Note: the PDK is modified. The flow below ran on ASAP7 with modified .lib files, in which the cells' delays, pin capacitances and power were randomly rescaled. The results are therefore not those of the original ASAP7. The other PDK files (.lef, .gds, wire RC) are unchanged.

File: config.mk
export PLATFORM = asap7
export DESIGN_NAME = csa_bist_ctrl
export DESIGN_NICKNAME = d
export VERILOG_FILES = /design/src/rtl/csa_bist_ctrl.sv
export SDC_FILE = /design/constraint.sdc
export NUM_CORES = 1
export LEC_CHECK = 0
export ABC_AREA = 1
export BUFFER_PORTS_ARGS = -buffer_cell BUFx2_ASAP7_75t_R
export CAP_MARGIN = 25
export CORE_ASPECT_RATIO = 1.1
export CORE_UTILIZATION = 35
export CORNER = WC
export DETAILED_ROUTE_END_ITERATION = 16
export GPL_TIMING_DRIVEN = 0
export PLACE_DENSITY = 0.66
export RECOVER_POWER = 50
export SLEW_MARGIN = 10
export SYNTH_ARGS = -nofsm -noshare
export SYNTH_HDL_FRONTEND = slang
export SYNTH_SLANG_ARGS = --single-unit
export WC_NLDM_LIB_FILES = /design/modified/asap7sc7p5t_AO_RVT_SS_nldm_211120.lib /design/modified/asap7sc7p5t_INVBUF_RVT_SS_nldm_220122.lib /design/modified/asap7sc7p5t_OA_RVT_SS_nldm_211120.lib /design/modified/asap7sc7p5t_SIMPLE_RVT_SS_nldm_211120.lib /design/modified/asap7sc7p5t_SEQ_RVT_SS_nldm_220123.lib
File: constraint.sdc
# times in ps, capacitances in fF
create_clock -name clk -period 400 [get_ports clk]
set_clock_uncertainty 15 [all_clocks]
set_input_delay 20 -clock clk [delete_from_list [all_inputs] [get_ports clk]]
set_output_delay 20 -clock clk [all_outputs]
set_load 0.5 [all_outputs]
File: src/rtl/csa_bist_ctrl.sv
// Self-test and spare-cell repair controller for the reconfigurable 7-bit carry-select adder.
// Optional macro CSA_BIST_EARLY_ABORT_EN: stop the sweep as soon as two cells have failed.
module csa_bist_ctrl #(
  parameter int SETTLE = 1
) (
  input  logic        clk,
  input  logic        rst,
  input  logic        start,
  input  logic [23:0] test_output,
  output logic        test,
  output logic [3:0]  test_data,
  output logic [2:0]  is,
  output logic [3:0]  ss,
  output logic        busy,
  output logic        done,
  output logic [3:0]  fault_map,
  output logic        repaired,
  output logic        unrepairable
);

  typedef enum logic [2:0] {S_IDLE, S_APPLY, S_CHECK, S_RECONF, S_DONE} state_t;

  localparam logic [2:0] SETTLE_LAST = (SETTLE > 0) ? 3'(SETTLE - 1) : 3'd0;
  // With no settle time a vector goes straight to its compare cycle.
  localparam state_t VEC_ENTRY = (SETTLE > 0) ? S_APPLY : S_CHECK;

  state_t      state_q, state_d;
  logic [2:0]  cnt_q, cnt_d;
  logic [3:0]  idx_q, idx_d;
  logic [3:0]  fm_q, fm_d;
  logic [2:0]  is_q, is_d;
  logic [3:0]  ss_q, ss_d;
  logic        rep_q, rep_d;
  logic        unrep_q, unrep_d;
  logic        test_q, test_d;
  logic        busy_q, busy_d;
  logic        done_q, done_d;

  function automatic logic [5:0] golden(input logic [3:0] p);
    logic c0_1, c0_0, s0_1, s0_0, tc1_1, tc1_0, ts1_1, ts1_0;
    logic c1_1, c1_0, s1_1, s1_0;
    c0_1  = p[1] ^ p[0];
    c0_0  = ~(p[1] | p[0]);
    s0_1  = ~(p[1] ^ p[0]);
    s0_0  = p[1] ^ p[0];
    tc1_1 = p[3] ^ p[2];
    tc1_0 = ~(p[3] | p[2]);
    ts1_1 = ~(p[3] ^ p[2]);
    ts1_0 = p[3] ^ p[2];
    {c1_1, s1_1} = c0_1 ? {tc1_1, ts1_1} : {tc1_0, ts1_0};
    {c1_0, s1_0} = c0_0 ? {tc1_1, ts1_1} : {tc1_0, ts1_0};
    return {c1_1, c1_0, s1_1, s1_0, s0_1, s0_0};
  endfunction

  function automatic logic [3:0] cell_fail(input logic [3:0] p, input logic [23:0] obs);
    logic [3:0] f;
    f = '0;
    for (int k = 0; k < 4; k++) begin
      f[k] = (obs[6*k +: 6] != golden(p));
    end
    return f;
  endfunction

  function automatic logic multi(input logic [3:0] f);
    return |(f & (f - 4'd1));
  endfunction

  always_comb begin
    state_d = state_q;
    cnt_d   = cnt_q;
    idx_d   = idx_q;
    fm_d    = fm_q;
    is_d    = is_q;
    ss_d    = ss_q;
    rep_d   = rep_q;
    unrep_d = unrep_q;
    case (state_q)
      S_IDLE: begin
        if (start) begin
          state_d = VEC_ENTRY;
          cnt_d   = '0;
          idx_d   = '0;
          fm_d    = '0;
          rep_d   = 1'b0;
          unrep_d = 1'b0;
        end
      end
      S_APPLY: begin
        if (cnt_q == SETTLE_LAST) state_d = S_CHECK;
        else                      cnt_d   = cnt_q + 3'd1;
      end
      S_CHECK: begin
        fm_d = fm_q | cell_fail(idx_q, test_output);
        if (idx_q == 4'hF) begin
          state_d = S_RECONF;
`ifdef CSA_BIST_EARLY_ABORT_EN
        end else if (multi(fm_d)) begin
          state_d = S_RECONF;
`endif
        end else begin
          idx_d   = idx_q + 4'd1;
          cnt_d   = '0;
          state_d = VEC_ENTRY;
        end
      end
      S_RECONF: begin
        state_d = S_DONE;
        is_d    = '0;
        ss_d    = '0;
        rep_d   = 1'b0;
        unrep_d = 1'b0;
        if (multi(fm_q)) begin
          unrep_d = 1'b1;
        end else if (fm_q != 4'd0) begin
          rep_d = 1'b1;
          // Cells at and above the faulty one shift over towards the spare.
          for (int k = 0; k < 4; k++) begin
            if (fm_q[k]) begin
              ss_d = 4'hF << k;
              is_d = 3'h7 << k;
            end
          end
        end
      end
      S_DONE:  state_d = S_IDLE;
      default: state_d = S_IDLE;
    endcase
    test_d = (state_d == S_APPLY) || (state_d == S_CHECK);
    busy_d = (state_d == S_APPLY) || (state_d == S_CHECK) || (state_d == S_RECONF);
    done_d = (state_d == S_DONE);
  end

  always_ff @(posedge clk) begin
    if (rst) begin
      state_q <= S_IDLE;
      cnt_q   <= '0;
      idx_q   <= '0;
      fm_q    <= '0;
      is_q    <= '0;
      ss_q    <= '0;
      rep_q   <= 1'b0;
      unrep_q <= 1'b0;
      test_q  <= 1'b0;
      busy_q  <= 1'b0;
      done_q  <= 1'b0;
    end else begin
      state_q <= state_d;
      cnt_q   <= cnt_d;
      idx_q   <= idx_d;
      fm_q    <= fm_d;
      is_q    <= is_d;
      ss_q    <= ss_d;
      rep_q   <= rep_d;
      unrep_q <= unrep_d;
      test_q  <= test_d;
      busy_q  <= busy_d;
      done_q  <= done_d;
    end
  end

  assign test         = test_q;
  assign test_data    = idx_q;
  assign is           = is_q;
  assign ss           = ss_q;
  assign busy         = busy_q;
  assign done         = done_q;
  assign fault_map    = fm_q;
  assign repaired     = rep_q;
  assign unrepairable = unrep_q;

endmodule

File: asap7_excerpts/config.mk
# From asap7/config.mk (excerpt)
# The design's config.mk overrides what is set with ?=.
export DONT_USE_CELLS          = *x1p*_ASAP7* *xp*_ASAP7*
export DONT_USE_CELLS          += SDF* ICG*
export IO_PLACER_H             ?= M4
export IO_PLACER_V             ?= M5
export PLACE_DENSITY ?= 0.60
export MIN_ROUTING_LAYER       ?= M2
export MIN_CLK_ROUTING_LAYER   ?= M4
export MAX_ROUTING_LAYER       ?= M7
File: asap7_excerpts/tech.lef
# From asap7/lef/asap7_tech_1x_201209.lef (excerpt)
LAYER M2
  TYPE ROUTING ;
  DIRECTION HORIZONTAL ;
  WIDTH 0.018 ;
  PITCH 0.045 0.036 ;
END M2
LAYER M3
  TYPE ROUTING ;
  DIRECTION VERTICAL ;
  PITCH 0.036 ;
  WIDTH 0.018 ;
END M3
LAYER M4
  TYPE ROUTING ;
  DIRECTION HORIZONTAL ;
  PITCH 0.048 ;
  WIDTH 0.024 ;
END M4
LAYER M5
  TYPE ROUTING ;
  DIRECTION VERTICAL ;
  PITCH 0.048 ;
  WIDTH 0.024 ;
END M5
LAYER M6
  TYPE ROUTING ;
  DIRECTION HORIZONTAL ;
  PITCH 0.064 ;
  WIDTH 0.032 ;
END M6
LAYER M7
  TYPE ROUTING ;
  DIRECTION VERTICAL ;
  PITCH 0.064 ;
  WIDTH 0.032 ;
  TYPE ROUTING ;
  DIRECTION VERTICAL ;
END M7
# From asap7/lef/asap7sc7p5t_28_R_1x_220121a.lef (excerpt)
SITE asap7sc7p5t
  CLASS CORE ;
  SIZE 0.054 BY 0.270 ;
END asap7sc7p5t
File: asap7_excerpts/setRC.tcl
# From asap7/setRC.tcl (excerpt)
# kohm/um and fF/um, for estimates until the routed wires are extracted.
set_layer_rc -layer M2 -resistance 4.62311E-02 -capacitance 1.84542E-01
set_layer_rc -layer M3 -resistance 3.63251E-02 -capacitance 1.53955E-01
set_layer_rc -layer M4 -resistance 2.03083E-02 -capacitance 1.89434E-01
set_layer_rc -layer M5 -resistance 1.93005E-02 -capacitance 1.71593E-01
set_layer_rc -layer M6 -resistance 1.18619E-02 -capacitance 1.76146E-01
set_layer_rc -layer M7 -resistance 1.25311E-02 -capacitance 1.47030E-01
set_wire_rc -signal -resistance 3.23151E-02 -capacitance 1.73323E-01
set_wire_rc -clock -resistance 5.13971E-02 -capacitance 1.44549E-01
File: asap7_excerpts/modified/cells.lib
/* modified .lib: these are not the original PDK's values */
/* An excerpt, not the whole library; the values are the modified ones that the flow read. It holds,
   for a selection of cell families, the type with the most total area after synthesis of run 1.
   Some cells of the worst setup path after synthesis of run 1 are included. Delay tables are given
   for some arcs of that path, cut to the rows and columns near its slews and loads. Of an arc's
   conditions, only those that set its delay on the path are kept. Further tables are examples, with
   their first few index points only. All files have the units and conditions of the first. Other
   cells, attributes and tables are omitted. */
/* /design/modified/asap7sc7p5t_AO_RVT_SS_nldm_211120.lib (modified) */
library (asap7sc7p5t_AO_RVT_SS_nldm_211120) {
  delay_model : table_lookup;
  capacitive_load_unit (1,ff);
  leakage_power_unit : "1pW";
  time_unit : "1ps";
  voltage_unit : "1V";
  nom_voltage : 0.63;
  lu_table_template (delay_template_7x7_x1) {
    variable_1 : input_net_transition;
    variable_2 : total_output_net_capacitance;
  }
  cell (AOI21x1_ASAP7_75t_R) {
    area : 0.11664;
    leakage_power () {
      value : 1483.19;
    }
    pin (Y) {
      direction : output;
      function : "(!A1 * !B) + (!A2 * !B)";
      max_capacitance : 23.04;
      timing () {
        related_pin : "A2";
        timing_sense : negative_unate;
        timing_type : combinational;
        cell_rise (delay_template_7x7_x1) {
          index_1 ("10, 20");
          index_2 ("0.36, 0.72");
          values ( \
            "13.7684, 16.0917", \
            "16.2598, 18.6339" \
          );
        }
      }
    }
    pin (A1) {
      direction : input;
      capacitance : 1.11181;
    }
    pin (A2) {
      direction : input;
      capacitance : 0.95618;
    }
    pin (B) {
      direction : input;
      capacitance : 1.15166;
    }
  }
}
/* /design/modified/asap7sc7p5t_INVBUF_RVT_SS_nldm_220122.lib (modified) */
library (asap7sc7p5t_INVBUF_RVT_SS_nldm_211120) {
  lu_table_template (delay_template_7x7_x1) {
    variable_1 : input_net_transition;
    variable_2 : total_output_net_capacitance;
  }
  cell (BUFx2_ASAP7_75t_R) {
    area : 0.0729;
    leakage_power () {
      value : 1338.99;
    }
    pin (Y) {
      direction : output;
      function : "A";
      max_capacitance : 92.16;
      timing () {
        related_pin : "A";
        timing_sense : positive_unate;
        timing_type : combinational;
        cell_rise (delay_template_7x7_x1) {
          index_1 ("5, 10, 20");
          index_2 ("1.44, 2.88");
          values ( \
            "23.919, 29.1107", \
            "25.7781, 30.9931", \
            "29.2991, 34.467" \
          );
        }
      }
    }
    pin (A) {
      direction : input;
      capacitance : 0.58754;
    }
  }
  cell (INVx1_ASAP7_75t_R) {
    area : 0.04374;
    leakage_power () {
      value : 594.013;
    }
    pin (Y) {
      direction : output;
      function : "!A";
      max_capacitance : 46.08;
      timing () {
        related_pin : "A";
        timing_sense : negative_unate;
        timing_type : combinational;
        cell_rise (delay_template_7x7_x1) {
          index_1 ("5, 10, 20");
          index_2 ("0.72, 1.44");
          values ( \
            "8.04818, 11.8449", \
            "9.48146, 13.3043", \
            "12.3201, 16.2233" \
          );
        }
      }
    }
    pin (A) {
      direction : input;
      capacitance : 0.671369;
    }
  }
}
/* /design/modified/asap7sc7p5t_OA_RVT_SS_nldm_211120.lib (modified) */
library (asap7sc7p5t_OA_RVT_SS_nldm_211120) {
  lu_table_template (delay_template_7x7_x1) {
    variable_1 : input_net_transition;
    variable_2 : total_output_net_capacitance;
  }
  cell (OAI21x1_ASAP7_75t_R) {
    area : 0.11664;
    leakage_power () {
      value : 1279.17;
    }
    pin (Y) {
      direction : output;
      function : "(!A1 * !A2) + (!B)";
      max_capacitance : 46.08;
      timing () {
        related_pin : "A1";
        timing_sense : negative_unate;
        timing_type : combinational;
        cell_rise (delay_template_7x7_x1) {
          index_1 ("5, 10, 20");
          index_2 ("0.72, 1.44, 2.88");
          values ( \
            "17.9834, 23.5481, 34.5065", \
            "19.6623, 25.2005, 36.2378", \
            "23.2626, 28.8148, 39.8723" \
          );
        }
      }
    }
    pin (A1) {
      direction : input;
      capacitance : 1.20304;
    }
    pin (A2) {
      direction : input;
      capacitance : 1.02301;
    }
    pin (B) {
      direction : input;
      capacitance : 1.36605;
    }
  }
}
/* /design/modified/asap7sc7p5t_SIMPLE_RVT_SS_nldm_211120.lib (modified) */
library (asap7sc7p5t_SIMPLE_RVT_SS_nldm_211120) {
  lu_table_template (delay_template_7x7_x1) {
    variable_1 : input_net_transition;
    variable_2 : total_output_net_capacitance;
  }
  power_lut_template (power_template_7x7_x1) {
    variable_1 : input_transition_time;
    variable_2 : total_output_net_capacitance;
  }
  cell (AND2x2_ASAP7_75t_R) {
    area : 0.08748;
    leakage_power () {
      value : 1716.43;
    }
    pin (Y) {
      direction : output;
      function : "(A * B)";
      max_capacitance : 92.16;
      timing () {
        related_pin : "A";
        timing_sense : positive_unate;
        timing_type : combinational;
        cell_rise (delay_template_7x7_x1) {
          index_1 ("5, 10");
          index_2 ("1.44, 2.88");
          values ( \
            "25.2151, 30.271", \
            "26.4858, 31.5392" \
          );
        }
      }
    }
    pin (A) {
      direction : input;
      capacitance : 0.572795;
    }
    pin (B) {
      direction : input;
      capacitance : 0.627697;
    }
  }
  cell (NAND2x1_ASAP7_75t_R) {
    area : 0.08748;
    leakage_power () {
      value : 754.726;
    }
    pin (Y) {
      direction : output;
      function : "(!A) + (!B)";
      max_capacitance : 46.08;
      timing () {
        related_pin : "A";
        timing_sense : negative_unate;
        timing_type : combinational;
        cell_fall (delay_template_7x7_x1) {
          index_1 ("40, 80");
          index_2 ("0.72, 1.44");
          values ( \
            "13.1949, 16.1492", \
            "16.7945, 20.697" \
          );
        }
      }
      timing () {
        related_pin : "B";
        timing_sense : negative_unate;
        timing_type : combinational;
        cell_rise (delay_template_7x7_x1) {
          index_1 ("10, 20");
          index_2 ("0.72, 1.44, 2.88");
          values ( \
            "10.052, 13.6176, 20.4213", \
            "12.6346, 16.0702, 22.9442" \
          );
        }
      }
      internal_power () {
        related_pin : "B";
        rise_power (power_template_7x7_x1) {
          index_1 ("5, 10, 20");
          index_2 ("0.72, 1.44, 2.88");
          values ( \
            "0.123867, 0.127742, 0.13056", \
            "0.11878, 0.123631, 0.126991", \
            "0.11483, 0.117446, 0.122345" \
          );
        }
      }
    }
    pin (A) {
      direction : input;
      capacitance : 1.14687;
    }
    pin (B) {
      direction : input;
      capacitance : 1.14631;
    }
  }
  cell (NOR2x1_ASAP7_75t_R) {
    area : 0.08748;
    leakage_power () {
      value : 1244.33;
    }
    pin (Y) {
      direction : output;
      function : "(!A * !B)";
      max_capacitance : 46.08;
      timing () {
        related_pin : "B";
        timing_sense : negative_unate;
        timing_type : combinational;
        cell_fall (delay_template_7x7_x1) {
          index_1 ("10, 20");
          index_2 ("0.72, 1.44, 2.88");
          values ( \
            "9.84422, 12.9427, 18.8792", \
            "12.8312, 16.0032, 21.9189" \
          );
        }
      }
      internal_power () {
        related_pin : "B";
        rise_power (power_template_7x7_x1) {
          index_1 ("5, 10");
          index_2 ("0.72, 1.44, 2.88");
          values ( \
            "0.150413, 0.152602, 0.153804", \
            "0.14638, 0.149006, 0.151203" \
          );
        }
      }
    }
    pin (A) {
      direction : input;
      capacitance : 1.14705;
    }
    pin (B) {
      direction : input;
      capacitance : 1.1659;
    }
  }
  cell (OR2x2_ASAP7_75t_R) {
    area : 0.08748;
    leakage_power () {
      value : 2137.34;
    }
    pin (Y) {
      direction : output;
      function : "(A) + (B)";
      max_capacitance : 92.16;
      timing () {
        related_pin : "A";
        timing_sense : positive_unate;
        timing_type : combinational;
        cell_rise (delay_template_7x7_x1) {
          index_1 ("5, 10");
          index_2 ("1.44, 2.88");
          values ( \
            "31.5406, 37.9562", \
            "33.8174, 40.227" \
          );
        }
      }
    }
    pin (A) {
      direction : input;
      capacitance : 0.614944;
    }
    pin (B) {
      direction : input;
      capacitance : 0.632867;
    }
  }
  cell (XNOR2x2_ASAP7_75t_R) {
    area : 0.16038;
    pin (Y) {
      direction : output;
      function : "(A * B) + (!A * !B)";
      max_capacitance : 92.16;
      timing () {
        related_pin : "B";
        timing_sense : negative_unate;
        timing_type : combinational;
        when : "!A";
        cell_fall (delay_template_7x7_x1) {
          index_1 ("40, 80, 160");
          index_2 ("1.44, 2.88");
          values ( \
            "46.0241, 50.2294", \
            "51.8197, 56.0008", \
            "60.5869, 64.7705" \
          );
        }
      }
    }
    pin (A) {
      direction : input;
      capacitance : 0.857081;
    }
    pin (B) {
      direction : input;
      capacitance : 0.815851;
    }
  }
  cell (XOR2x2_ASAP7_75t_R) {
    area : 0.16038;
    leakage_power () {
      value : 2633.22;
    }
    pin (Y) {
      direction : output;
      function : "(A * !B) + (!A * B)";
      max_capacitance : 92.16;
    }
    pin (A) {
      direction : input;
      capacitance : 0.804892;
    }
    pin (B) {
      direction : input;
      capacitance : 0.856098;
    }
  }
}
/* /design/modified/asap7sc7p5t_SEQ_RVT_SS_nldm_220123.lib (modified) */
library (asap7sc7p5t_SEQ_RVT_SS_nldm_220123) {
  lu_table_template (delay_template_7x7) {
    variable_1 : input_net_transition;
    variable_2 : total_output_net_capacitance;
  }
  power_lut_template (passive_power_template_7x1) {
    variable_1 : input_transition_time;
  }
  cell (DFFHQNx1_ASAP7_75t_R) {
    area : 0.2916;
    leakage_power () {
      value : 2203.77;
    }
    pin (QN) {
      direction : output;
      function : "IQN";
      max_capacitance : 46.08;
      timing () {
        related_pin : "CLK";
        timing_sense : non_unate;
        timing_type : rising_edge;
        cell_fall (delay_template_7x7) {
          index_1 ("5, 10");
          index_2 ("2.88, 5.76, 11.52");
          values ( \
            "108.395, 131.243, 168.682", \
            "110.581, 133.435, 170.868" \
          );
        }
      }
    }
    pin (CLK) {
      direction : input;
      capacitance : 0.527033;
      internal_power () {
        when : "(!D * !QN)";
        fall_power (passive_power_template_7x1) {
          index_1 ("5, 10, 20");
          values ( \
            "0.406172, 0.404279, 0.400592" \
          );
        }
      }
    }
    pin (D) {
      direction : input;
      capacitance : 0.619177;
    }
    ff (IQN,IQNN) {
      clocked_on : "CLK";
      next_state : "!D";
    }
  }
}
(results with the modified .lib)
---- After elaboration in Yosys (flattened, before gate mapping) ----
Cells that the tools add are included.
cells by class
  equal/unequal tests ..................... 15
  bitwise gates (word level) .............. 9
  add/subtract/negate cells ............... 3
  reduce and logical (&&, ||, !) cells .... 13
  multiplexer cells ....................... 32
operators by type and width
  kind                   number
  $mux W3                11
  $mux W4                8
  $ne A6 B6 Y1           4
  $pmux W4 S2            2
  $eq A3 B2 Y1 const B   4
  $pmux W3 S4            1
  $pmux W3 S3            1
  $eq A3 B1 Y1 const B   2
  $logic_not A3 Y1       2
  $mux W2                3
  $ne A2 B2 Y1 const B   3
  $add A4 B1 Y4 const B  1
  $and A4 B4 Y4          1
  $eq A4 B4 Y1 const B   1
  $mux W1                4
  $or A4 B4 Y4           1
  $pmux W1 S2            2
  $reduce_and A2 Y1      2
  $reduce_and A4 Y1      1
  $reduce_bool A2 Y1     2
  $reduce_bool A4 Y1     1
  $reduce_or A4 Y1       1
  $sub A4 B1 Y4 const B  1
  $add A3 B1 Y3 const B  1
  7 further kinds        12
word-level totals
  input bits .............................. 27
  register bits after elaboration ......... 26
  output and inout port bits .............. 20

---- Logic depth before layout (Yosys ltp) ----
Gate-level depths: netlist of run 1.
  depth in word-level cells ............... 6
  mapped depth ............................ 9
  mapped depth without buffers ............ 9

---- Worst setup path after synthesis of run 1 ----
No wires, ideal clock.
  path type ............................... reg2reg
  start point ............................. register idx_q[0], in the netlist test_data[0]
  end point ............................... register fm_q[0], in the netlist fault_map[0]
  arrival time ............................ 321.9 ps
  data required time ...................... 349.1 ps
  buffers on the path ..................... 0
  stages on the path, launching flop included .. 8
  path slack .............................. 27.2 ps
  path through ............................ DFFHQNx1 > XOR2x2 > NAND2x1 > NAND2x1 > XNOR2x2 > NAND2x1 > NOR2x1 > AOI21x1
between the ends
  cells in the longest elaborated chain, start to end .. 5
  elaborated cells between the ends (all ways) .. 8
  those cells by class .................... eq/ne: 1; mux: 3; bitwise: 4
ends and longest elaborated chain
  what                                                  line  text
  start, declared                                       29    logic [3:0] idx_q, idx_d;
  start signal, assigned                                149   idx_q <= idx_d;
  $or A1 B1 Y1 / $xor A1 B1 Y1 (equally long branches)  -
  $mux W2 (tied with other cells)                       51    {c1_0, s1_0} = c0_0 ? {tc1_1, ts1_1} : {tc1_0, ts1_0};
  $ne A6 B6 Y1 (*)                                      59    f[k] = (obs[6*k +: 6] != golden(p));
  $or A4 B4 Y4 (*)                                      93    fm_d = fm_q | cell_fail(idx_q, test_output);
  $pmux W4 S2 (*)                                       77    case (state_q)
  end signal, assigned                                  150   fm_q <= fm_d;
  end, declared                                         30    logic [3:0] fm_q, fm_d;
Every way passes the cells marked *; elsewhere a longest branch is shown, timed or not.
A chain may end at the register's enable or synchronous reset.

---- Final worst setup path of run 1 ----
  start point ............................. register idx_q[2], in the netlist test_data[2]
  end point ............................... register fm_q[0], in the netlist fault_map[0]
between the ends
  cells in the longest elaborated chain, start to end .. 6
  elaborated cells between the ends (all ways) .. 9
  those cells by class .................... eq/ne: 1; mux: 3; bitwise: 5
ends and longest elaborated chain
  what                                                  line
  $xor A1 B1 Y1 / $or A1 B1 Y1 (equally long branches)  -
  $not A1 Y1, on equally long branches                  48, 47
  $mux W2, on equally long branches                     51, 50
  $ne A6 B6 Y1 (*)                                      59
  $or A4 B4 Y4 (*)                                      93
  $pmux W4 S2 (*)                                       77
Marks and branches as above.

---- The excerpt's cells in the synthesized netlist of run 1 ----
instances and area
  cell              number  area (µm²)
  DFFHQNx1          22      6.415
  NAND2x1           38      3.324
  NOR2x1            25      2.187
  XOR2x2            13      2.085
  AOI21x1           13      1.516
  INVx1             32      1.400
  XNOR2x2           6       0.962
  OAI21x1           8       0.933
  BUFx2             4       0.292
  AND2x2            3       0.262
  OR2x2             2       0.175
  other types (14)  34      3.820
  all cells         200     23.372

---- Worst setup path after synthesis of run 1, arc by arc ----
No wires, ideal clock.
launch
  path type ............................... reg2reg
  clock arrival at the launching flip-flop .. 0.0 ps
arcs
  cell      arc        edge in and out  input slew (ps)  load (fF)  cell delay (ps)
  DFFHQNx1  CLK to QN  rise to fall     0.0              4.69       120.5
  XOR2x2    A to Y     fall to rise     86.1             8.81       71.2
  NAND2x1   A to Y     rise to fall     53.3             1.11       16.2
  NAND2x1   A to Y     fall to rise     15.0             3.19       25.0
  XNOR2x2   B to Y     rise to fall     40.3             1.15       45.2
  NAND2x1   B to Y     fall to rise     13.1             1.17       13.0
  NOR2x1    B to Y     rise to fall     19.7             0.95       13.8
  AOI21x1   A2 to Y    fall to rise     15.7             0.62       16.9
end of the path
  arrival time ............................ 321.9 ps
  data required time ...................... 349.1 ps
  path slack .............................. 27.2 ps

(results with the modified .lib)
==> results.md, run 1 <==
- Status: completed
- Clock power frac: 0.198
- Routed WL: 421 um
- Ports placed on the boundary: 47
- List of cells traversed by the critical path: XOR2x2 -> NAND2x1 -> NAND2x1 -> XNOR2x2 -> NAND2x1 -> NOR2x1 -> AOI21x1
- Buffer depth of the longest clock path: 2
- Max incr delay on CP: 147 ps
- Level count of the clock H-tree: 1
- Arrival time reported for the critical path endpoint: 421 ps
- Dpl hpwl: 337 um
- Fraction of the cycle the final worst path needs: 0.974
- Resized cells post-CTS: 0
- Mapped Cells: 200
- CTS tree: built
- Number of max-cap violations: 0
- Critical path peak fanout: 5
- Placeable core region: 64.6 um2
- Length of routed wiring on M2: 158 um
- Overall die height: 10.6 um
- Synthesized flop and latch total: 22
- Worst hold slack across all endpoints: 0.664 ps
- Setup crit end kind: flip-flop
- Relative slew margins: 0.641
- Number of remaining DRC errors: 0
- Number of DRC markers in iteration 0: 7
- Highest clock rate: 2570 MHz
- Pwr per Cell Area: 3240 nW/um2
- Source-to-sink clock delay at the later pin of the worst-skew pair: 70 ps
- Sink count of the clock tree: 22
- Mean Syn Cell Area: 0.117 um2
- Routed wirelength normalized by instance count: 1.16 um
- DP Area: 28.5 um2
- Detailed-routed wire length on M4: 28 um
- Routability congestion estimate from global placement: 0.509
- Unrepaired setup endpoints after global routing: no
- Final worst-path setup slack: 10.5 ps
- Final layout net count: 329
- Cell Int Power: 0.0675 mW
- Router iterations before antenna repair: 4
- Critical Path Sink: fault_map[0]
- Path depth of the worst reg2reg path: 7
- Finish-stage setup viols: 0
- Worst setup path startpoint: test_data[2]
- Sum of M3 wire segment lengths after detailed routing: 221 um
- GR Util All Layers: 0.0523
- Data required time of the worst path: 432 ps
- Width of the chip: 9.79 um
- R2r endpoint: fault_map[0]
- Area of the multi-input gates: 15.1 um2
- Register-to-register setup slack: 11 ps
- CP max-delay cell: DFFHQNx1_ASAP7_75t_R
- Number of rows created at floorplan: 31
- Count of warnings emitted by yosys: 1
- Sequential share of power: 0.464
- Antenna diode count: 0
- Max-slew violations: 0
- Placement-stage worst setup slack: 7.03 ps
- Port Buffer Count: 46
- First-pass GRT wire length: 718 um
- Root cell of the clock tree: BUFx2_ASAP7_75t_R
- Sum of overflow across all layers after global routing: 0
- Starting density of the core: 0.362
- Slew at the pin closest to its max-slew limit: 115 ps
- Reported leakage power: 312 nW
- Kind of critical path: reg2reg
- Antenna violation net count after detailed routing: 0
- Count of different cell masters after synthesis: 25
- Area of the die: 103 um2
- Worst IR Drop VDD: 960 uV
- Part of the Yosys area used for sequential elements: 0.274
- Synthesis-to-finish area growth: 39.1%
- Sequential cell area in the final layout: 6.42 um2
- Via total after detailed routing: 1,812
- Final min period: 389 ps
- Number of global-route vias before repair: 1,852
- Leading cell type in the layout, fill and taps excluded: BUFx2_ASAP7_75t_R
- Final TNS setup: 0 ps
- Final cell area excluding filler cells: 32.5 um2
- Uppermost layer routed: M5
- Beginning of the worst register-to-register path: test_data[2]
- Fill cell instance count of the final layout: 359
- Number of nets produced by synthesis: 227
- Pin count of the biggest net entering global routing: 12
- Number of placed instances, taps included: 308
- TritonCTS buffer count: 3
- Worst path most repeated cell: NAND2x1_ASAP7_75t_R
- Min-Delay Path Class: in2reg
- Critical path startpoint category: flip-flop
- Clock transition at the registers of the reported paths: 59 ps
- Cell Area, Synth: 23.4 um2
- Hold violation count in the final report: 0
- Top library cells by usage in the layout, fill and taps aside: BUFx2_ASAP7_75t_R, NAND2x1_ASAP7_75t_R, INVx1_ASAP7_75t_R
- Fraction of final layout cells sized beyond drive strength 1: 0.467
- Switching power: 0.0376 mW
- Switch share: 0.357
- Via count normalized by instance count: 5.01
- Final non-filler cell total: 362
- Part of the power in combinational logic: 0.338
cells by family after synthesis:
group,Yosys count,share of synthesized area
compound gates,35,0.164
flops,22,0.274
buf+inv,39,0.0799
simple gates,81,0.321
xor+xnor,23,0.160
Yosys cell counts:
| library cell | count | share of area |
|---|---|---|
| XOR2x2_ASAP7_75t_R | 13 | 0.089 |
| AOI22x1_ASAP7_75t_R | 1 | 0.0062 |
| NAND2x2_ASAP7_75t_R | 1 | 0.0062 |
| AND3x1_ASAP7_75t_R | 3 | 0.011 |
| OAI21x1_ASAP7_75t_R | 8 | 0.040 |
| BUFx2_ASAP7_75t_R | 4 | 0.012 |
| OA21x2_ASAP7_75t_R | 5 | 0.022 |
| OA211x2_ASAP7_75t_R | 1 | 0.0050 |
| XOR2x1_ASAP7_75t_R | 1 | 0.0075 |
| NOR2x2_ASAP7_75t_R | 2 | 0.012 |
| AND2x2_ASAP7_75t_R | 3 | 0.011 |
| AO21x1_ASAP7_75t_R | 7 | 0.026 |
| OR3x1_ASAP7_75t_R | 2 | 0.0075 |
| OR4x1_ASAP7_75t_R | 1 | 0.0044 |
| XNOR2x1_ASAP7_75t_R | 3 | 0.022 |
| INVx1_ASAP7_75t_R | 32 | 0.060 |
| AND4x1_ASAP7_75t_R | 1 | 0.0044 |
| NOR2x1_ASAP7_75t_R | 25 | 0.094 |
| NAND3x1_ASAP7_75t_R | 3 | 0.021 |
| DFFHQNx1_ASAP7_75t_R | 22 | 0.27 |
| XNOR2x2_ASAP7_75t_R | 6 | 0.041 |
| AOI21x1_ASAP7_75t_R | 13 | 0.065 |
| OR2x2_ASAP7_75t_R | 2 | 0.0075 |
| NAND2x1_ASAP7_75t_R | 38 | 0.14 |
| INVx2_ASAP7_75t_R | 3 | 0.0075 |
layer usage:
layer  track usage  up-vias
M1               -      803
M2          0.0979      916
M3           0.117       68
M4          0.0198       25
M5          0.0173        0
M6               0        0
M7               0        -
worst min-delay path by stage:
| stage | start | endpoint | slack (ps) | cells past startpoint |
|---|---|---|---|---|
| 3_5_place_dp | rst | done | 39 | 2 |
| 6_report | rst | test | 0.7 | 4 |
| 4_1_cts | rst | test | 0.2 | 4 |
| 3_3_place_gp | rst | done | 39 | 2 |
| 2_1_floorplan | rst | done | -1 | 1 |
| 5_1_grt | rst | test | 2 | 4 |
registers in the layout, summed over array words and instances, names as in the netlist, 2 cells and up:
signal / count
ss: 2
test_data: 4
state_q: 2
is: 2
cnt_q: 3
fault_map: 4
stage by stage:
stage	total power, mW	util
after floorplan	0.0733	-
after CTS	0.105	0.496
after global routing	0.109	0.503
final	0.105	0.503
after detailed placement	0.0801	0.441
after global placement	0.0800	0.441
worst max-delay path, delay by kind of cell (launching register included):
family,cells,cell delay (ps)
AND/OR/NAND/NOR,4,72
AO/OA/AOI/OAI,1,17
XOR/XNOR,2,112
flip-flops,1,147
area by class of cell:
| type | instances | share of cell area |
|---|---|---|
| well taps | 62 | 0.0556 |
| multi-input cells | 139 | 0.464 |
| plain buffers | 4 | 0.00897 |
| inverters | 35 | 0.0485 |
| repair buffers | 97 | 0.218 |
| clock buffers | 3 | 0.00673 |
| flip-flops and latches | 22 | 0.197 |
power by group through the flow:
stage               sequential, mW  combinational, mW  clock, mW
global placement            0.0510             0.0290          0
detailed placement          0.0511             0.0290          0
global route                0.0491             0.0376     0.0226
floorplan                   0.0509             0.0224          0
finish                      0.0489             0.0356     0.0209
CTS                         0.0489             0.0348     0.0216
what timing repair did:
action                                  in CTS  in global routing
setup buffers                                2                  6
endpoints found under the setup margin       3                  4
pin swaps                                    0                  2
hold endpoints to repair                    10                  0
hold buffers                                43                  0
Note: power is estimated with default switching activity, not from simulation.
==> run 2, diff against run 1 <==
- GPL_ROUTABILITY_DRIVEN: unset -> 0
- PLACE_DENSITY: 0.66 -> 0.68
- clock period: 400 -> 340 ps (I/O delays scaled with it)
(results with the modified .lib)
==> results.md, run 2 (synthesized netlist as in run 1, its figures left out) <==
- Status: finished with violations
- Failing checks: negative setup slack
- GR Util All Layers: 0.0583 (+0.00603)
- Min-Delay Path Class: in2reg
- Number of global-route vias before repair: 1,958 (+5.7%)
- Sum of overflow across all layers after global routing: 0 (unchanged)
- Unrepaired setup endpoints after global routing: yes
- Overall die height: 10.6 um (unchanged)
- Data required time of the worst path: 377 ps (-55 ps)
- Finish-stage setup viols: 18 (+18)
- Placeable core region: 64.6 um2 (unchanged)
- Length of routed wiring on M2: 178 um (+13%)
- Critical path startpoint category: flip-flop
- Final cell area excluding filler cells: 35.5 um2 (+9.3%)
- Final min period: 381 ps (-8.82 ps)
- Setup crit end kind: flip-flop
- Sum of M3 wire segment lengths after detailed routing: 254 um (+15%)
- Placement-stage worst setup slack: -51.2 ps (-58.3 ps)
- Worst IR Drop VDD: 1410 uV (+47%)
- Antenna violation net count after detailed routing: 0 (unchanged)
- Level count of the clock H-tree: 1 (unchanged)
- Sequential cell area in the final layout: 6.42 um2 (unchanged)
- First-pass GRT wire length: 789 um (+9.9%)
- Number of remaining DRC errors: 0 (unchanged)
- Via count normalized by instance count: 5.02 (+0.20%)
- Source-to-sink clock delay at the later pin of the worst-skew pair: 74 ps (+4 ps)
- Top library cells by usage in the layout, fill and taps aside: BUFx2_ASAP7_75t_R, NAND2x1_ASAP7_75t_R, INVx1_ASAP7_75t_R
- CTS tree: built
- Detailed-routed wire length on M4: 28 um (unchanged)
- Reported leakage power: 363 nW (+16%)
- Antenna diode count: 0 (unchanged)
- Arrival time reported for the critical path endpoint: 417 ps (-4 ps)
- Router iterations before antenna repair: 3 (-1)
- Number of max-cap violations: 0 (unchanged)
- Routed wirelength normalized by instance count: 1.23 um (+5.6%)
- Gate family responsible for the most delay along the worst path: flip-flops
- Width of the chip: 9.79 um (unchanged)
- Leading cell type in the layout, fill and taps excluded: BUFx2_ASAP7_75t_R
- Highest clock rate: 2630 MHz (+2.3%)
- CP max-delay cell: DFFHQNx1_ASAP7_75t_R
- Worst path most repeated cell: NAND2x1_ASAP7_75t_R
- Area of the die: 103 um2 (unchanged)
- Fraction of the cycle the final worst path needs: 1.12 (+0.146)
- Number of DRC markers in iteration 0: 10 (+3)
- Pwr per Cell Area: 3770 nW/um2 (+16%)
- Clock transition at the registers of the reported paths: 68 ps (+9 ps)
- Final non-filler cell total: 391 (+8.0%)
- Synthesis-to-finish area growth: 52.0%
- Max incr delay on CP: 132 ps (-15 ps)
- Number of buffers and inverters on the critical path: 1 (+1)
- Final layout net count: 357 (+8.5%)
- Instance count on the critical path: 8 (+1)
- Max-slew violations: 0 (unchanged)
- DP Area: 28.5 um2 (about the same)
- Fill cell instance count of the final layout: 356 (-0.84%)
- Final worst-path setup slack: -40.7 ps (-51.2 ps)
- Critical path peak fanout: 4 (-1)
- Sink count of the clock tree: 22 (unchanged)
- Kind of critical path: reg2reg
- List of cells traversed by the critical path: BUFx3 -> XNOR2x2 -> NAND2x1 -> NAND2x1 -> XNOR2x2 -> NAND2x1 -> NOR2x1 -> AOI21x1
- Root cell of the clock tree: BUFx2_ASAP7_75t_R
- Pin count of the biggest net entering global routing: 13 (+1)
- Buffer depth of the longest clock path: 2 (unchanged)
- Routed WL: 480 um (+14%)
- Ports placed on the boundary: 47 (unchanged)
- Hold violation count in the final report: 0 (unchanged)
- Port Buffer Count: 46 (unchanged)
- Path depth of the worst reg2reg path: 8 (+1)
- Via total after detailed routing: 1,961 (+8.2%)
- Starting density of the core: 0.362 (unchanged)
- Dpl hpwl: 337 um (-0.24%)
- TritonCTS buffer count: 3 (unchanged)
- Number of placed instances, taps included: 308 (unchanged)
- Area of the multi-input gates: 15.5 um2 (+2.4%)
- Slew at the pin closest to its max-slew limit: 112 ps (-2.65 ps)
- Number of instances on the worst hold path: 7 (+3)
- Relative slew margins: 0.649 (+0.00828)
- Fraction of final layout cells sized beyond drive strength 1: 0.544 (+0.0774)
- Number of rows created at floorplan: 31 (unchanged)
[run 2: changes by cell type in the layout (fill, tap and decap cells not counted), sizes merged]
cell,before,now
BUF,104,133
[run 2: layout make-up]
cell class                 instances  area share
multi-input combinational        139       0.435
timing repair buffer             125       0.269
sequential                        22       0.181
tap                               62      0.0509
inverter                          35      0.0464
clock buffer                       4     0.00944
buffer                             4     0.00821
[run 2: worst paths after layout]
| path | from | endpoint | slack [ps] |
|---|---|---|---|
| min | test_output[1] | fault_map[0] | 1 |
| max reg2reg | test_data[0] | fault_map[0] | -41 |
| min reg2reg | ss[3] | ss[3] | 89 |
| max | test_data[0] | fault_map[0] | -41 |
[run 2: worst min-delay path: cells and delay by family]
kind            cells  cell delay (ps)
compound gates      2               29
simple gates        3               38
buf+inv             2               46
[run 2: stage by stage]
step | hold slack, ps | util | total power [mW] | TNS (ps)
after floorplan | -4.49 | - | 0.0862 | -208
after global placement | 36.2 | 0.442 | 0.0941 | -403
after detailed placement | 37.0 | 0.442 | 0.0943 | -423
after CTS | 3.50 | 0.536 | 0.133 | -335
after global routing | 2.22 | 0.550 | 0.139 | -619
final | 1.20 | 0.550 | 0.134 | -398
[run 2: where the power goes]
group	switching [mW]	internal (mW)
sequential	0.00114	0.0559
clock	0.0212	0.00883
combinational	0.0262	0.0204
total	0.0486	0.0851
[run 2: what timing repair did]
action | CTS | global route
hold buffers | 48 | 0
pin swaps | 17 | 15
setup endpoints to repair | 17 | 23
setup buffers | 22 | 10
endpoints found under the hold margin | 10 | 0
gates resized for setup | 14 | 10
gates cloned | 0 | 0
[run 2: layer usage]
| layer | GRT usage | part of all wire |
|---|---|---|
| M5 | 0.0157 | 0.038 |
| M2 | 0.110 | 0.37 |
| M4 | 0.0175 | 0.058 |
| M6 | 0 | 0 |
| M3 | 0.136 | 0.53 |
| M7 | 0 | 0 |
==> run 3, diff against run 2 <==
- PLACE_DENSITY: 0.68 -> 0.61
(results with the modified .lib)
==> results.md, run 3 (synthesized netlist as in run 1, its figures left out) <==
- Final layout net count: 361 (+1.1%)
- Level count of the clock H-tree: 1 (unchanged)
- Dpl hpwl: 328 um (-2.6%)
- Worst IR Drop VDD: 1120 uV (-21%)
- Final worst-path setup slack: -42.8 ps (-2.12 ps)
- Routed wirelength normalized by instance count: 1.22 um (-0.39%)
- Finish-stage setup viols: 16 (-2)
- First-pass GRT wire length: 788 um (-0.13%)
- Root cell of the clock tree: BUFx2_ASAP7_75t_R
- Antenna diode count: 0 (unchanged)
- TritonCTS buffer count: 3 (unchanged)
- Relative slew margins: 0.646 (-0.00275)
- Gate family responsible for the most delay along the worst path: flip-flops
- Max-slew violations: 0 (unchanged)
- Number of max-cap violations: 0 (unchanged)
- Hold violation count in the final report: 0 (unchanged)
- Number of remaining DRC errors: 0 (unchanged)
- Final core area utilization: 0.555 (+0.00541)
- Sum of overflow across all layers after global routing: 0 (unchanged)
- Via count normalized by instance count: 4.92 (-1.8%)
- Critical path startpoint category: flip-flop
- Top library cells by usage in the layout, fill and taps aside: BUFx2_ASAP7_75t_R, NAND2x1_ASAP7_75t_R, INVx1_ASAP7_75t_R
- Fraction of final layout cells sized beyond drive strength 1: 0.541 (-0.00353)
- Starting density of the core: 0.362 (unchanged)
- Number of rows created at floorplan: 31 (unchanged)
- Min-Delay Path Class: in2reg
- Via total after detailed routing: 1,945 (-0.82%)
- Ports placed on the boundary: 47 (unchanged)
- Router iterations before antenna repair: 3 (unchanged)
- Final min period: 383 ps (+2.12 ps)
- Clock transition at the registers of the reported paths: 65 ps (-3 ps)
- Synthesis-to-finish area growth: 53.5%
- Unrepaired setup endpoints after global routing: yes
- CP max-delay cell: DFFHQNx1_ASAP7_75t_R
- GR Util All Layers: 0.0579 (-0.000405)
- Status: finished with violations
- Area of the die: 103 um2 (unchanged)
- CTS tree: built
- Setup crit end kind: flip-flop
- Max incr delay on CP: 124 ps (-8 ps)
- Reported leakage power: 366 nW (+0.94%)
- Sink count of the clock tree: 22 (unchanged)
- Routed WL: 483 um (+0.63%)
- Buffer depth of the longest clock path: 2 (unchanged)
- Kind of critical path: reg2reg
- Number of DRC markers in iteration 0: 9 (-1)
- Critical path peak fanout: 5 (+1)
- Pin count of the biggest net entering global routing: 13 (unchanged)
- Number of global-route vias before repair: 1,968 (+0.51%)
- Overall power of the completed layout: 0.134 mW (+0.24%)
- Data required time of the worst path: 374 ps (-2 ps)
- Port Buffer Count: 46 (unchanged)
- Failing checks: negative setup slack
- Pwr per Cell Area: 3750 nW/um2 (-0.74%)
- Arrival time reported for the critical path endpoint: 417 ps (about the same)
- Final TNS setup: -376 ps (+21.8 ps)
- Fraction of the cycle the final worst path needs: 1.13 (+0.00623)
- Overall die height: 10.6 um (unchanged)
- Slew at the pin closest to its max-slew limit: 113 ps (+0.880 ps)
- Number of buffers and inverters on the critical path: 2 (+1)
- Width of the chip: 9.79 um (unchanged)
- Leading cell type in the layout, fill and taps excluded: BUFx2_ASAP7_75t_R
- List of cells traversed by the critical path: BUFx3 -> XOR2x2 -> BUFx2 -> AOI21x1 -> NOR2x1 -> NAND2x1 -> NOR2x1 -> AOI21x1
- Highest clock rate: 2610 MHz (-0.55%)
- Antenna violation net count after detailed routing: 0 (unchanged)
- Source-to-sink clock delay at the later pin of the worst-skew pair: 73 ps (about the same)
- Placeable core region: 64.6 um2 (unchanged)
-- run 3: area by class of cell --
class / count / area, um2
clock buffers: 4 / 0.335
flip-flops and latches: 22 / 6.42
well taps: 62 / 1.81
plain buffers: 4 / 0.292
inverters: 35 / 1.62
repair buffers: 129 / 9.94
multi-input cells: 139 / 15.5
fillers: 363 / 28.8
-- run 3: path summary, 6_finish.rpt --
check	from	endpoint	slack, ps	cells after the start
worst max register to register	test_data[0]	fault_map[2]	-43	8
worst min register to register	ss[3]	ss[3]	89	3
worst max-delay path	test_data[0]	fault_map[2]	-43	8
worst min-delay path	test_output[1]	fault_map[0]	5	7
-- run 3: report_power, final --
| part | switching, mW | internal [mW] |
|---|---|---|
| registers | 0.00132 | 0.0559 |
| logic | 0.0261 | 0.0211 |
| clock network | 0.0208 | 0.00883 |
-- run 3: per-layer routing --
layer,part of all wire,vias to the layer above,wire (um),global-route usage
M1,-,867,-,-
M2,0.35,981,169,0.106
M3,0.53,75,258,0.134
M4,0.070,22,34,0.0210
M5,0.041,0,20,0.0173
M6,0,0,0,0
M7,0,-,0,0
-- run 3: worst min-delay path: cells and delay by family --
| kind | cells | cell delay [ps] |
|---|---|---|
| AOI/OAI and AO/OA | 2 | 29 |
| buffers and inverters | 2 | 45 |
| and+or+nand+nor | 3 | 39 |
-- run 3: through the flow --
step	setup WS, ps	hold slack (ps)	cells	instance area [um2]
floorplan	-32.8	-4.49	200	23.4
finish	-42.8	4.55	395	35.9
CTS	-41.7	3.61	389	35.1
detailed placement	-52.1	36.7	308	28.5
global placement	-50.8	36.8	308	28.5
global route	-53.2	5.19	395	35.9
-- run 3: timing repair --
action,in CTS,in global routing
hold endpoints to repair,10,0
gates resized for setup,13,9
hold buffers,48,0
pin swaps,18,9
setup buffers,29,6
endpoints found under the setup margin,18,23
